$ cat src/rtl/imem_loader_pkg.sv
// Shared constants for the boot-time program memory loader.
// TEXT_BASE_DEFAULT is also used by the program memory and the PC reset value.
package imem_loader_pkg;

    localparam logic [31:0] TEXT_BASE_DEFAULT = 32'h0040_0000;

    typedef logic [2:0] state_t;

    localparam state_t ST_IDLE    = 3'd0;
    localparam state_t ST_HDR_LO  = 3'd1;
    localparam state_t ST_HDR_HI  = 3'd2;
    localparam state_t ST_CHECK   = 3'd3;
    localparam state_t ST_COLLECT = 3'd4;
    localparam state_t ST_WRITE   = 3'd5;
    localparam state_t ST_DONE    = 3'd6;
    localparam state_t ST_ERROR   = 3'd7;

    function automatic logic in_session(input state_t st);
        return (st == ST_HDR_LO) || (st == ST_HDR_HI) || (st == ST_CHECK) ||
               (st == ST_COLLECT) || (st == ST_WRITE);
    endfunction

endpackage

$ cat src/rtl/imem_word_assembler.sv
// Little-endian byte-to-word assembler: byte index counter plus insert register.
// Word_o already contains the byte being loaded this cycle.
module imem_word_assembler (
    input  logic        clk,
    input  logic        reset,
    input  logic        Load_i,
    input  logic        Clear_i,
    input  logic [7:0]  Byte_i,
    output logic [31:0] Word_o,
    output logic        Word_ready_o
);

    logic [1:0]  byte_idx_q, byte_idx_d;
    logic [31:0] word_q, word_d;

    always_comb begin
        byte_idx_d = byte_idx_q;
        word_d     = word_q;
        if (Clear_i) begin
            byte_idx_d = '0;
            word_d     = '0;
        end else if (Load_i) begin
            word_d[8*byte_idx_q +: 8] = Byte_i;
            byte_idx_d                = byte_idx_q + 2'd1;
        end
    end

    always_ff @(posedge clk) begin
        if (!reset) begin
            byte_idx_q <= '0;
            word_q     <= '0;
        end else begin
            byte_idx_q <= byte_idx_d;
            word_q     <= word_d;
        end
    end

    assign Word_o       = word_d;
    assign Word_ready_o = Load_i && !Clear_i && (byte_idx_q == 2'd3);

endmodule

$ cat src/rtl/imem_loader.sv
// Boot loader: header-counted byte stream -> program memory word writes,
// holding the core in reset until the whole image has been written.
//
// state   | meaning
// IDLE    | waiting for first Start_i after reset
// HDR_LO  | waiting for word-count low byte
// HDR_HI  | waiting for word-count high byte
// CHECK   | validating count against MEMORY_DEPTH
// COLLECT | gathering 4 bytes of the current word
// WRITE   | one-cycle program memory write
// DONE    | image loaded, core released
// ERROR   | bad header, core stays in reset
module imem_loader
    import imem_loader_pkg::*;
#(
    parameter int                    MEMORY_DEPTH = 32,
    parameter int                    DATA_WIDTH   = 32,
    parameter logic [DATA_WIDTH-1:0] TEXT_BASE    = TEXT_BASE_DEFAULT
) (
    input  logic                  clk,
    input  logic                  reset,
    input  logic                  Start_i,
    input  logic [7:0]            Byte_i,
    input  logic                  Byte_valid_i,
    output logic                  Byte_ready_o,
    output logic                  Mem_we_o,
    output logic [DATA_WIDTH-1:0] Mem_addr_o,
    output logic [DATA_WIDTH-1:0] Mem_wdata_o,
    output logic                  Cpu_rst_n_o,
    output logic                  Busy_o,
    output logic                  Done_o,
    output logic                  Error_o
);

    localparam logic [15:0] DEPTH_W = 16'(MEMORY_DEPTH);

    state_t                  state_q, state_d;
    logic [15:0]             count_q, count_d;
    logic [15:0]             word_idx_q, word_idx_d;
    logic [DATA_WIDTH-1:0]   addr_q, addr_d;
    logic [DATA_WIDTH-1:0]   wdata_q, wdata_d;
    logic                    busy_q, busy_d;
    logic                    done_q, done_d;
    logic                    error_q, error_d;

    logic                    byte_xfer;
    logic                    start_acc;
    logic                    asm_load;
    logic                    asm_clear;
    logic [31:0]             asm_word;
    logic                    asm_word_ready;

    assign Byte_ready_o = (state_q == ST_HDR_LO) || (state_q == ST_HDR_HI) ||
                          (state_q == ST_COLLECT);
    assign byte_xfer    = Byte_valid_i && Byte_ready_o;
    assign start_acc    = Start_i && !busy_q;
    assign asm_load     = (state_q == ST_COLLECT) && byte_xfer;
    assign asm_clear    = (state_q == ST_CHECK) ||
                          (((state_q == ST_IDLE) || (state_q == ST_DONE) ||
                            (state_q == ST_ERROR)) && start_acc);

    imem_word_assembler u_asm (
        .clk          (clk),
        .reset        (reset),
        .Load_i       (asm_load),
        .Clear_i      (asm_clear),
        .Byte_i       (Byte_i),
        .Word_o       (asm_word),
        .Word_ready_o (asm_word_ready)
    );

    always_comb begin
        state_d    = state_q;
        count_d    = count_q;
        word_idx_d = word_idx_q;
        addr_d     = addr_q;
        wdata_d    = wdata_q;
        case (state_q)
            ST_IDLE, ST_DONE, ST_ERROR: begin
                if (start_acc) state_d = ST_HDR_LO;
            end
            ST_HDR_LO: begin
                if (byte_xfer) begin
                    count_d[7:0] = Byte_i;
                    state_d      = ST_HDR_HI;
                end
            end
            ST_HDR_HI: begin
                if (byte_xfer) begin
                    count_d[15:8] = Byte_i;
                    state_d       = ST_CHECK;
                end
            end
            ST_CHECK: begin
                if ((count_q == 16'd0) || (count_q > DEPTH_W)) begin
                    state_d = ST_ERROR;
                end else begin
                    word_idx_d = '0;
                    state_d    = ST_COLLECT;
                end
            end
            ST_COLLECT: begin
                if (asm_word_ready) begin
                    addr_d  = TEXT_BASE + DATA_WIDTH'({word_idx_q, 2'b00});
                    wdata_d = DATA_WIDTH'(asm_word);
                    state_d = ST_WRITE;
                end
            end
            ST_WRITE: begin
                if (word_idx_q == (count_q - 16'd1)) begin
                    state_d = ST_DONE;
                end else begin
                    word_idx_d = word_idx_q + 16'd1;
                    state_d    = ST_COLLECT;
                end
            end
            default: state_d = ST_IDLE;
        endcase
    end

    // Status flags hand over in the same edge: Busy_o stays up through the
    // CHECK/WRITE exit cycle so it falls exactly when Done_o or Error_o rises.
    always_comb begin
        busy_d  = in_session(state_d) || (state_q == ST_CHECK) || (state_q == ST_WRITE);
        done_d  = (state_q == ST_DONE) && (state_d == ST_DONE);
        error_d = (state_q == ST_ERROR) && (state_d == ST_ERROR);
    end

    always_ff @(posedge clk) begin
        if (!reset) begin
            state_q    <= ST_IDLE;
            count_q    <= '0;
            word_idx_q <= '0;
            addr_q     <= TEXT_BASE;
            wdata_q    <= '0;
            busy_q     <= 1'b0;
            done_q     <= 1'b0;
            error_q    <= 1'b0;
        end else begin
            state_q    <= state_d;
            count_q    <= count_d;
            word_idx_q <= word_idx_d;
            addr_q     <= addr_d;
            wdata_q    <= wdata_d;
            busy_q     <= busy_d;
            done_q     <= done_d;
            error_q    <= error_d;
        end
    end

    assign Mem_we_o    = (state_q == ST_WRITE);
    assign Mem_addr_o  = addr_q;
    assign Mem_wdata_o = wdata_q;
    assign Cpu_rst_n_o = done_q;
    assign Busy_o      = busy_q;
    assign Done_o      = done_q;
    assign Error_o     = error_q;

endmodule

$ cat config.mk
export PLATFORM = asap7
export DESIGN_NAME = imem_loader
export DESIGN_NICKNAME = d
export VERILOG_FILES = /design/src/rtl/imem_loader_pkg.sv /design/src/rtl/imem_word_assembler.sv /design/src/rtl/imem_loader.sv
export SDC_FILE = /design/constraint.sdc
export NUM_CORES = 1
export LEC_CHECK = 0
export ABC_AREA = 1
export BUFFER_PORTS_ARGS = -buffer_cell BUFx2_ASAP7_75t_R
export CAP_MARGIN = 10
export CORE_AREA = 1 1 15.1 15.3
export CORNER = BC
export CTS_CLUSTER_SIZE = 8
export DETAILED_ROUTE_END_ITERATION = 12
export DIE_AREA = 0 0 16.1 16.3
export PLACE_DENSITY = 0.66
export SLEW_MARGIN = 0
export SYNTH_ARGS = -nofsm -noshare
export SYNTH_HDL_FRONTEND = slang
export SYNTH_SLANG_ARGS = --single-unit
$ cat constraint.sdc
# times in ps, capacitances in fF
create_clock -name clk -period 270 [get_ports clk]
set_clock_uncertainty 5 [all_clocks]
set_input_delay 13.5 -clock clk [delete_from_list [all_inputs] [get_ports clk]]
set_output_delay 13.5 -clock clk [all_outputs]
set_load 0.5 [all_outputs]
==> impl_results.md, run 1 <==
- Post-route design area: ~96 um2
- CTS Buf Count: 9
- Placeable Area: 197 um2
- Root buf cell: BUFx4
- Simple-gate portion of the synthesized area: 17.6%
- CTS Buffer Depth: 2
- Die width: approximately 16 um
- Synth Cell Area: 84.2 um2
- N_diodes: 0
- Worst setup SP type: register
- Post-synthesis adder-cell area fraction: 0%
- Crit path depth: 13
- Compound-Gate Fraction of Synth Area: 29.2%
- Routed Antenna Nets: 0
- Cell Area, Placed: 90.7 um2
- Reg-to-reg endpoint: word_idx_q[14]
- Pre-CTS WS: roughly 1.8 ps
- Top cell type's share of synthesized area: 38.8%
- Post-DR wirelength/cell: 1.85 um
- R2r worst-path depth: 13
- Critical Path, Cell by Cell: NAND2x2, NOR2x2, NAND2x2, BUFx3, OAI21x1, NAND2x1, OAI21x1, NOR2x1, NAND2x1, OAI21x1, BUFx3, OAI21x1, AOI21x1
- Final min period: 259 ps
- Final HPWL DP: 1220 um
- Vias/cell: 6.49
- Register Area: 32.7 um2
- Initial DRC count: 124
- Worst hold path class: input pin to register
- Synthesized instance count: 697
- CP endpoint kind: register
- Maximum vdd ir drop: 0.00466 V
- RSZ-0062 raised after global routing: false
- F_max: 3.86 GHz
- Largest stage delay, worst path: 50 ps
- Clock tree from TritonCTS: done
- GRT Util Overall: 7.81%
- Clock insertion delay at the later pin of the skew report: 52 ps
- Die footprint: roughly 260 um2
- Yosys reg bits: around 110
- Maxcap violations: 0
- CP Class: register to register
- Cell row count: 52
- DRT Wirelength: 1660 um
- Cell family with most CP delay: simple AND/OR/NAND/NOR gates
- Gr ovfl total: 0
- Reg clk slew, reported paths: 27 ps
- Synth area leaders: DFFHQNx1, AO21x1, AOI21x1
- CTS HTree Levels: 3
- CP max-delay cell: DFFHQNx1
- Most frequent cell on the critical path: OAI21x1
- Fill count: 1033
- CP endpoint: word_idx_q[14]
- Post-layout util: about half
- Pwr Density: 15800 nW/um2
- Post-synthesis sequential area ratio: between 30 and 40%
- I/O pins: roughly 80
- Pleak: 61.0 nW
- Area leader, netlist: DFFHQNx1
- Pre-antenna DRT Iters: 4
- Outcome: finished clean
- Cts repair resizes: 0
- Final setup viols: 0
- Footprint of the multi-input gates: 42.5 um2
- Worst slew margin relative to its limit: 66.3%
- Netlist cell types: 29
- Placer Congestion: 0.549
- CP Data Required Time: 306 ps
- XOR/XNOR Fraction of Synth Area: 3.62%
- Worst reg2reg startpoint: count_q[0]
- Die height: 16.3 um
- Fin. max-slew vios: 0
- Average size of a mapped cell: roughly 0.12 um2
- Ys Warns: 1
- Global-route wire length before repair: 2670 um
- Buf/Inv on CP: 2
- Vias in the first global route: 5694
- Highest net fanout along the worst path: 10
- Share of cells above drive strength 1: 28.8%
- Largest net degree at the start of global routing: 41
- Total number of vias: 5819
- CP Launch Point: count_q[0]
- Final Worst Setup Slack: 11.1 ps
- # DRC: 0
- Syn-to-layout area delta: 14.1%
- Slew @ Worst Pin: 108 ps
- Hold Fails Final Rpt: 0
- Clock sinks: between 100 and 150
- Critical path arrival: 295 ps
- Worst R2R Setup Slack: roughly 11 ps
- Main combinational cell family by area after synthesis: compound AO/OA/AOI/OAI gates
- Initial Util: a little over two fifths
- Crit share post-route: 95.9%
- IO Port Bufs: 65
- Nets: 800
cell usage after synthesis:
cell / instances
AND4x1: 1
BUFx6f: 1
NAND2x2: 2
OR5x1: 2
TIELOx1: 1
AND3x1: 8
NAND3x1: 9
XNOR2x2: 2
XOR2x2: 17
AO21x1: 91
INVx1: 120
NOR2x2: 2
DFFHQNx1: 112
BUFx3: 2
OA21x2: 55
AND2x2: 7
AOI211x1: 2
TIEHIx1: 1
AOI21x1: 56
BUFx2: 47
AND5x1: 1
NAND2x1: 53
OR4x1: 1
NOR2x1: 63
OR3x1: 2
NOR3x1: 4
AO22x1: 1
OA211x2: 9
OAI21x1: 25
cell usage in the layout, fill, tap and decap left out, drive strengths merged, types with 3 or more instances in the layout:
master     n
DFFHQN   112
OA21      55
AOI21     56
BUF      127
NAND2     55
AO21      91
NOR3       4
NAND3      9
AND2       7
INV      122
AND3       8
OAI21     25
XOR2      17
NOR2      65
TIELO     15
OA211      9
CKINVDC    3
worst min-delay path by stage:
stage	cells after the start	end	from
floorplan	1	count_q[0]	Byte_i[0]
global placement	2	count_q[3]	Byte_i[3]
detailed placement	2	count_q[3]	Byte_i[3]
CTS	4	count_q[1]	Byte_valid_i
global route	4	count_q[7]	Byte_valid_i
finish	4	count_q[1]	Byte_valid_i
layout make-up:
type / instances / area share (%)
multi-input combinational: 413 / 44.2
sequential: 112 / 34.0
timing repair buffer: 116 / 9.43
inverter: 120 / 5.49
tap: 104 / 3.16
clock buffer: 11 / 1.65
clock inverter: 5 / 1.34
tie: 16 / 0.729
state kept, by name, summed over array words and instances, names as in the netlist, 2 cells and up:
name	count
Mem_addr_o	16
Mem_wdata_o	32
count_q	16
state_q	3
u_asm.byte_idx_q	2
u_asm.word_q	24
word_idx_q	16
tightest hold or removal path, cell delays in order:
cell	delay, ps
BUFx2	13
AND2x2	24
AO21x1	16
AOI21x1	6
timing repair:
action | CTS | global route
pin swaps | 1 | 4
endpoints found under the hold margin | 34 | 0
setup buffers | 3 | 6
setup endpoints to repair | 1 | 14
hold buffers | 22 | 0
layer usage:
metal | up-vias | GRT usage, % | wire, um
M4 | 65 | 2.21 | 96
M2 | 3159 | 16.8 | 666
M1 | 2375 | - | -
M6 | 0 | 0 | 0
M3 | 220 | 16.5 | 833
M7 | - | 0 | 0
M5 | 0 | 2.41 | 60
stage by stage:
step | std cells | setup TNS [ps] | total power [mW] | hold WS [ps]
2_1_floorplan | 711 | -0.622 | 1.05 | 14.1
3_3_place_gp | 850 | 0 | 1.08 | 28.3
3_5_place_dp | 850 | 0 | 1.09 | 28.3
4_1_cts | 891 | 0 | 1.50 | 0.00441
5_1_grt | 897 | 0 | 1.56 | 0.217
6_report | 897 | 0 | 1.51 | 0.994
power by group:
group	switching, mW	leakage (nW)	internal (mW)
Clock	0.249	1.98	0.179
Sequential	0.0142	18.5	0.648
Combinational	0.229	40.6	0.195
Total	0.492	61.0	1.02
kinds of logic after synthesis:
logic type,Yosys count
DFF,112
other,2
AOI/OAI and AO/OA,239
xor gates and xnor gates,19
and+or+nand+nor,155
buffers and inverters,170
No activity file was read; power rests on OpenSTA's default activity.
==> run 2: changes to the inputs <==
--- a/config.mk
+++ b/config.mk
@@ -10,6 +10,7 @@
 export CAP_MARGIN = 10
 export CORE_AREA = 1 1 15.1 15.3
 export CORNER = BC
+export CTS_BUF_LIST = BUFx8_ASAP7_75t_R
 export CTS_CLUSTER_SIZE = 8
 export DETAILED_ROUTE_END_ITERATION = 12
 export DIE_AREA = 0 0 16.1 16.3
==> run 2 against run 1 <==
Compared with the run above: core utilization is 0.44 points lower; clock power up 0.9%; hold slack improved by 1.3 ps; global-route usage decreased by 0.069 points; die area unchanged; first-iteration DRC count grew 21%; count of clock-buffer cells in the layout fell by 2; sequential cell count is the same; register-to-register slack got worse by 2 ps; critical endpoint is now word_idx_q[13].
==> impl_results.md, run 2 (synthesized netlist as in run 1, its figures left out) <==
- Placed instance count: 850
- Final setup viols: 0
- Slew @ Worst Pin: 117 ps
- Gr ovfl total: 0
- Reg clk slew, reported paths: 18 ps
- Worst slew margin relative to its limit: 63.4%
- Maximum vdd ir drop: 0.00467 V
- Placeable Area: 197 um2
- Max FFs per register: 32
- Pre-antenna DRT Iters: 4
- Int Power: ~1.0 mW
- CTS Buf Count: 9
- Routed M2 length: 661 um
- Buf/Inv on CP: 1
- CP Data Required Time: 299 ps
- Clock tree from TritonCTS: done
- Maxcap violations: 0
- Root buf cell: BUFx8
- Non-filler cells in the finished layout: 884
- Worst setup SP type: register
- DRT Wirelength: 1650 um
- Critical Path, Cell by Cell: NAND2x2, NOR2x2, NAND2x2, NOR2x1, NAND2x1, OAI21x1, NAND2x1, NOR2x1, NAND2x1, OAI21x1, NOR2x2, BUFx6f, NAND2x1, AOI21x1
- Routed Antenna Nets: 0
- Largest stage delay, worst path: 47 ps
- Comb pwr share: 27.2%
- Most frequent cell on the critical path: NAND2x1
- Pleak: 60.3 nW
- Tot Pwr: 1.51 mW
- Highest net fanout along the worst path: 9
- Crit share post-route: 96.6%
- CP endpoint kind: register
- Post-DR wirelength/cell: 1.87 um
- Final HPWL DP: about 1200 um
- Critical path arrival: 290 ps
- Switch share: about 33%
- Nets: 787
- Pre-CTS WS: 1.81 ps
- Cell row count: between 50 and 60
- I/O pins: 82
- Post-layout util: between 40% and 50%
- Final min period: 261 ps
- Pwr Density: between 15000 and 20000 nW/um2
- CTS HTree Levels: 3
- CP Class: register to register
- Clock sinks: 112
- Fraction of power consumed by sequential logic: 44.1%
- Hold Fails Final Rpt: 0
- Global-route wire length before repair: approximately 2600 um
- M3 routed WL: 821 um
- Setup TNS: 0 ps
- Net switching power: 496 uW
- Initial DRC count: 150
- Die width: 16.1 um
- Largest net degree at the start of global routing: 41
- Cell Area, Placed: between 90 and 100 um2
- Routed wl M4: 103 um
- Commonest non-fill, non-tap cell in the layout: INVx1
- Final Worst Setup Slack: 9.06 ps
- Die height: 16.3 um
- Vias in the first global route: 5607
- Commonest non-fill, non-tap cells in the layout: INVx1, DFFHQNx1, AO21x1, BUFx2, NOR2x1
- Share of cells above drive strength 1: ~28%
- Fin. max-slew vios: 0
- Initial Util: 42.7%
- CTS Buffer Depth: 2
- Syn-to-layout area delta: 13.0%
- GRT Util Overall: 7.74%
- Clk network pwr share: 28.7%
- Clock insertion delay at the later pin of the skew report: around 44 ps
- # DRC: 0
- N_diodes: 0
- Placer Congestion: roughly 0.55
- Worst hold path class: input pin to register
- Final hold slack: 2.31 ps
- CP max-delay cell: DFFHQNx1
- Fill count: roughly 1000
- IO Port Bufs: between 60 and 70
- Outcome: finished clean
- Total number of vias: 5783
- Die footprint: around 260 um2
- Post-route design area: 95.2 um2
- Cell family with most CP delay: simple AND/OR/NAND/NOR gates
- Vias/cell: 6.54
- F_max: 3.83 GHz
-- run 2: cell type report --
class | instances | area (um2) | area share [%]
Multi-Input combinational cell | 413 | 42.5 | 44.6
Sequential cell | 112 | 32.7 | 34.3
Timing Repair Buffer | 103 | 8.05 | 8.46
Inverter | 120 | 5.28 | 5.55
Tap cell | 104 | 3.03 | 3.19
Clock buffer | 9 | 1.57 | 1.65
Clock inverter | 7 | 1.43 | 1.50
Tie cell | 16 | 0.700 | 0.735
-- run 2: path summary, 6_finish.rpt --
| check | start | depth (start not counted) | end | slack, ps |
|---|---|---|---|---|
| setup / recovery | count_q[0] | 14 | word_idx_q[13] | 9 |
| hold reg to reg | u_asm.word_q[19] | 2 | Mem_wdata_o[19] | 40 |
| setup reg to reg | count_q[0] | 14 | word_idx_q[13] | 9 |
| hold / removal | Start_i | 4 | Cpu_rst_n_o | 2 |
-- run 2: routing by layer --
layer  track usage, %  part of all wire [%]
M7                  0                     0
M2               16.9                    40
M3               16.0                    50
M6                  0                     0
M4               1.93                   6.2
M5               2.74                   3.8
-- run 2: power by group through the flow --
stage | logic [mW] | registers, mW | clock network [mW]
2_1_floorplan | 0.360 | 0.688 | 0
3_3_place_gp | 0.393 | 0.688 | 0
3_5_place_dp | 0.398 | 0.689 | 0
4_1_cts | 0.403 | 0.665 | 0.435
5_1_grt | 0.431 | 0.665 | 0.454
6_report | 0.411 | 0.665 | 0.432
-- run 2: timing repair --
action | CTS | global route
endpoints found under the hold margin | 13 | 0
setup buffers | 0 | 5
resized for setup | 0 | 0
setup endpoints to repair | 0 | 14
hold buffers | 13 | 0
-- run 2: worst register-to-register path: stages, from the launching register on --
cell and delay [ps]:
DFFHQNx1 47, NAND2x2 19, NOR2x2 20, NAND2x2 18
NOR2x1 15, NAND2x1 13, OAI21x1 10, NAND2x1 14
NOR2x1 10, NAND2x1 12, OAI21x1 16, NOR2x2 12
BUFx6f 17, NAND2x1 13, AOI21x1 9
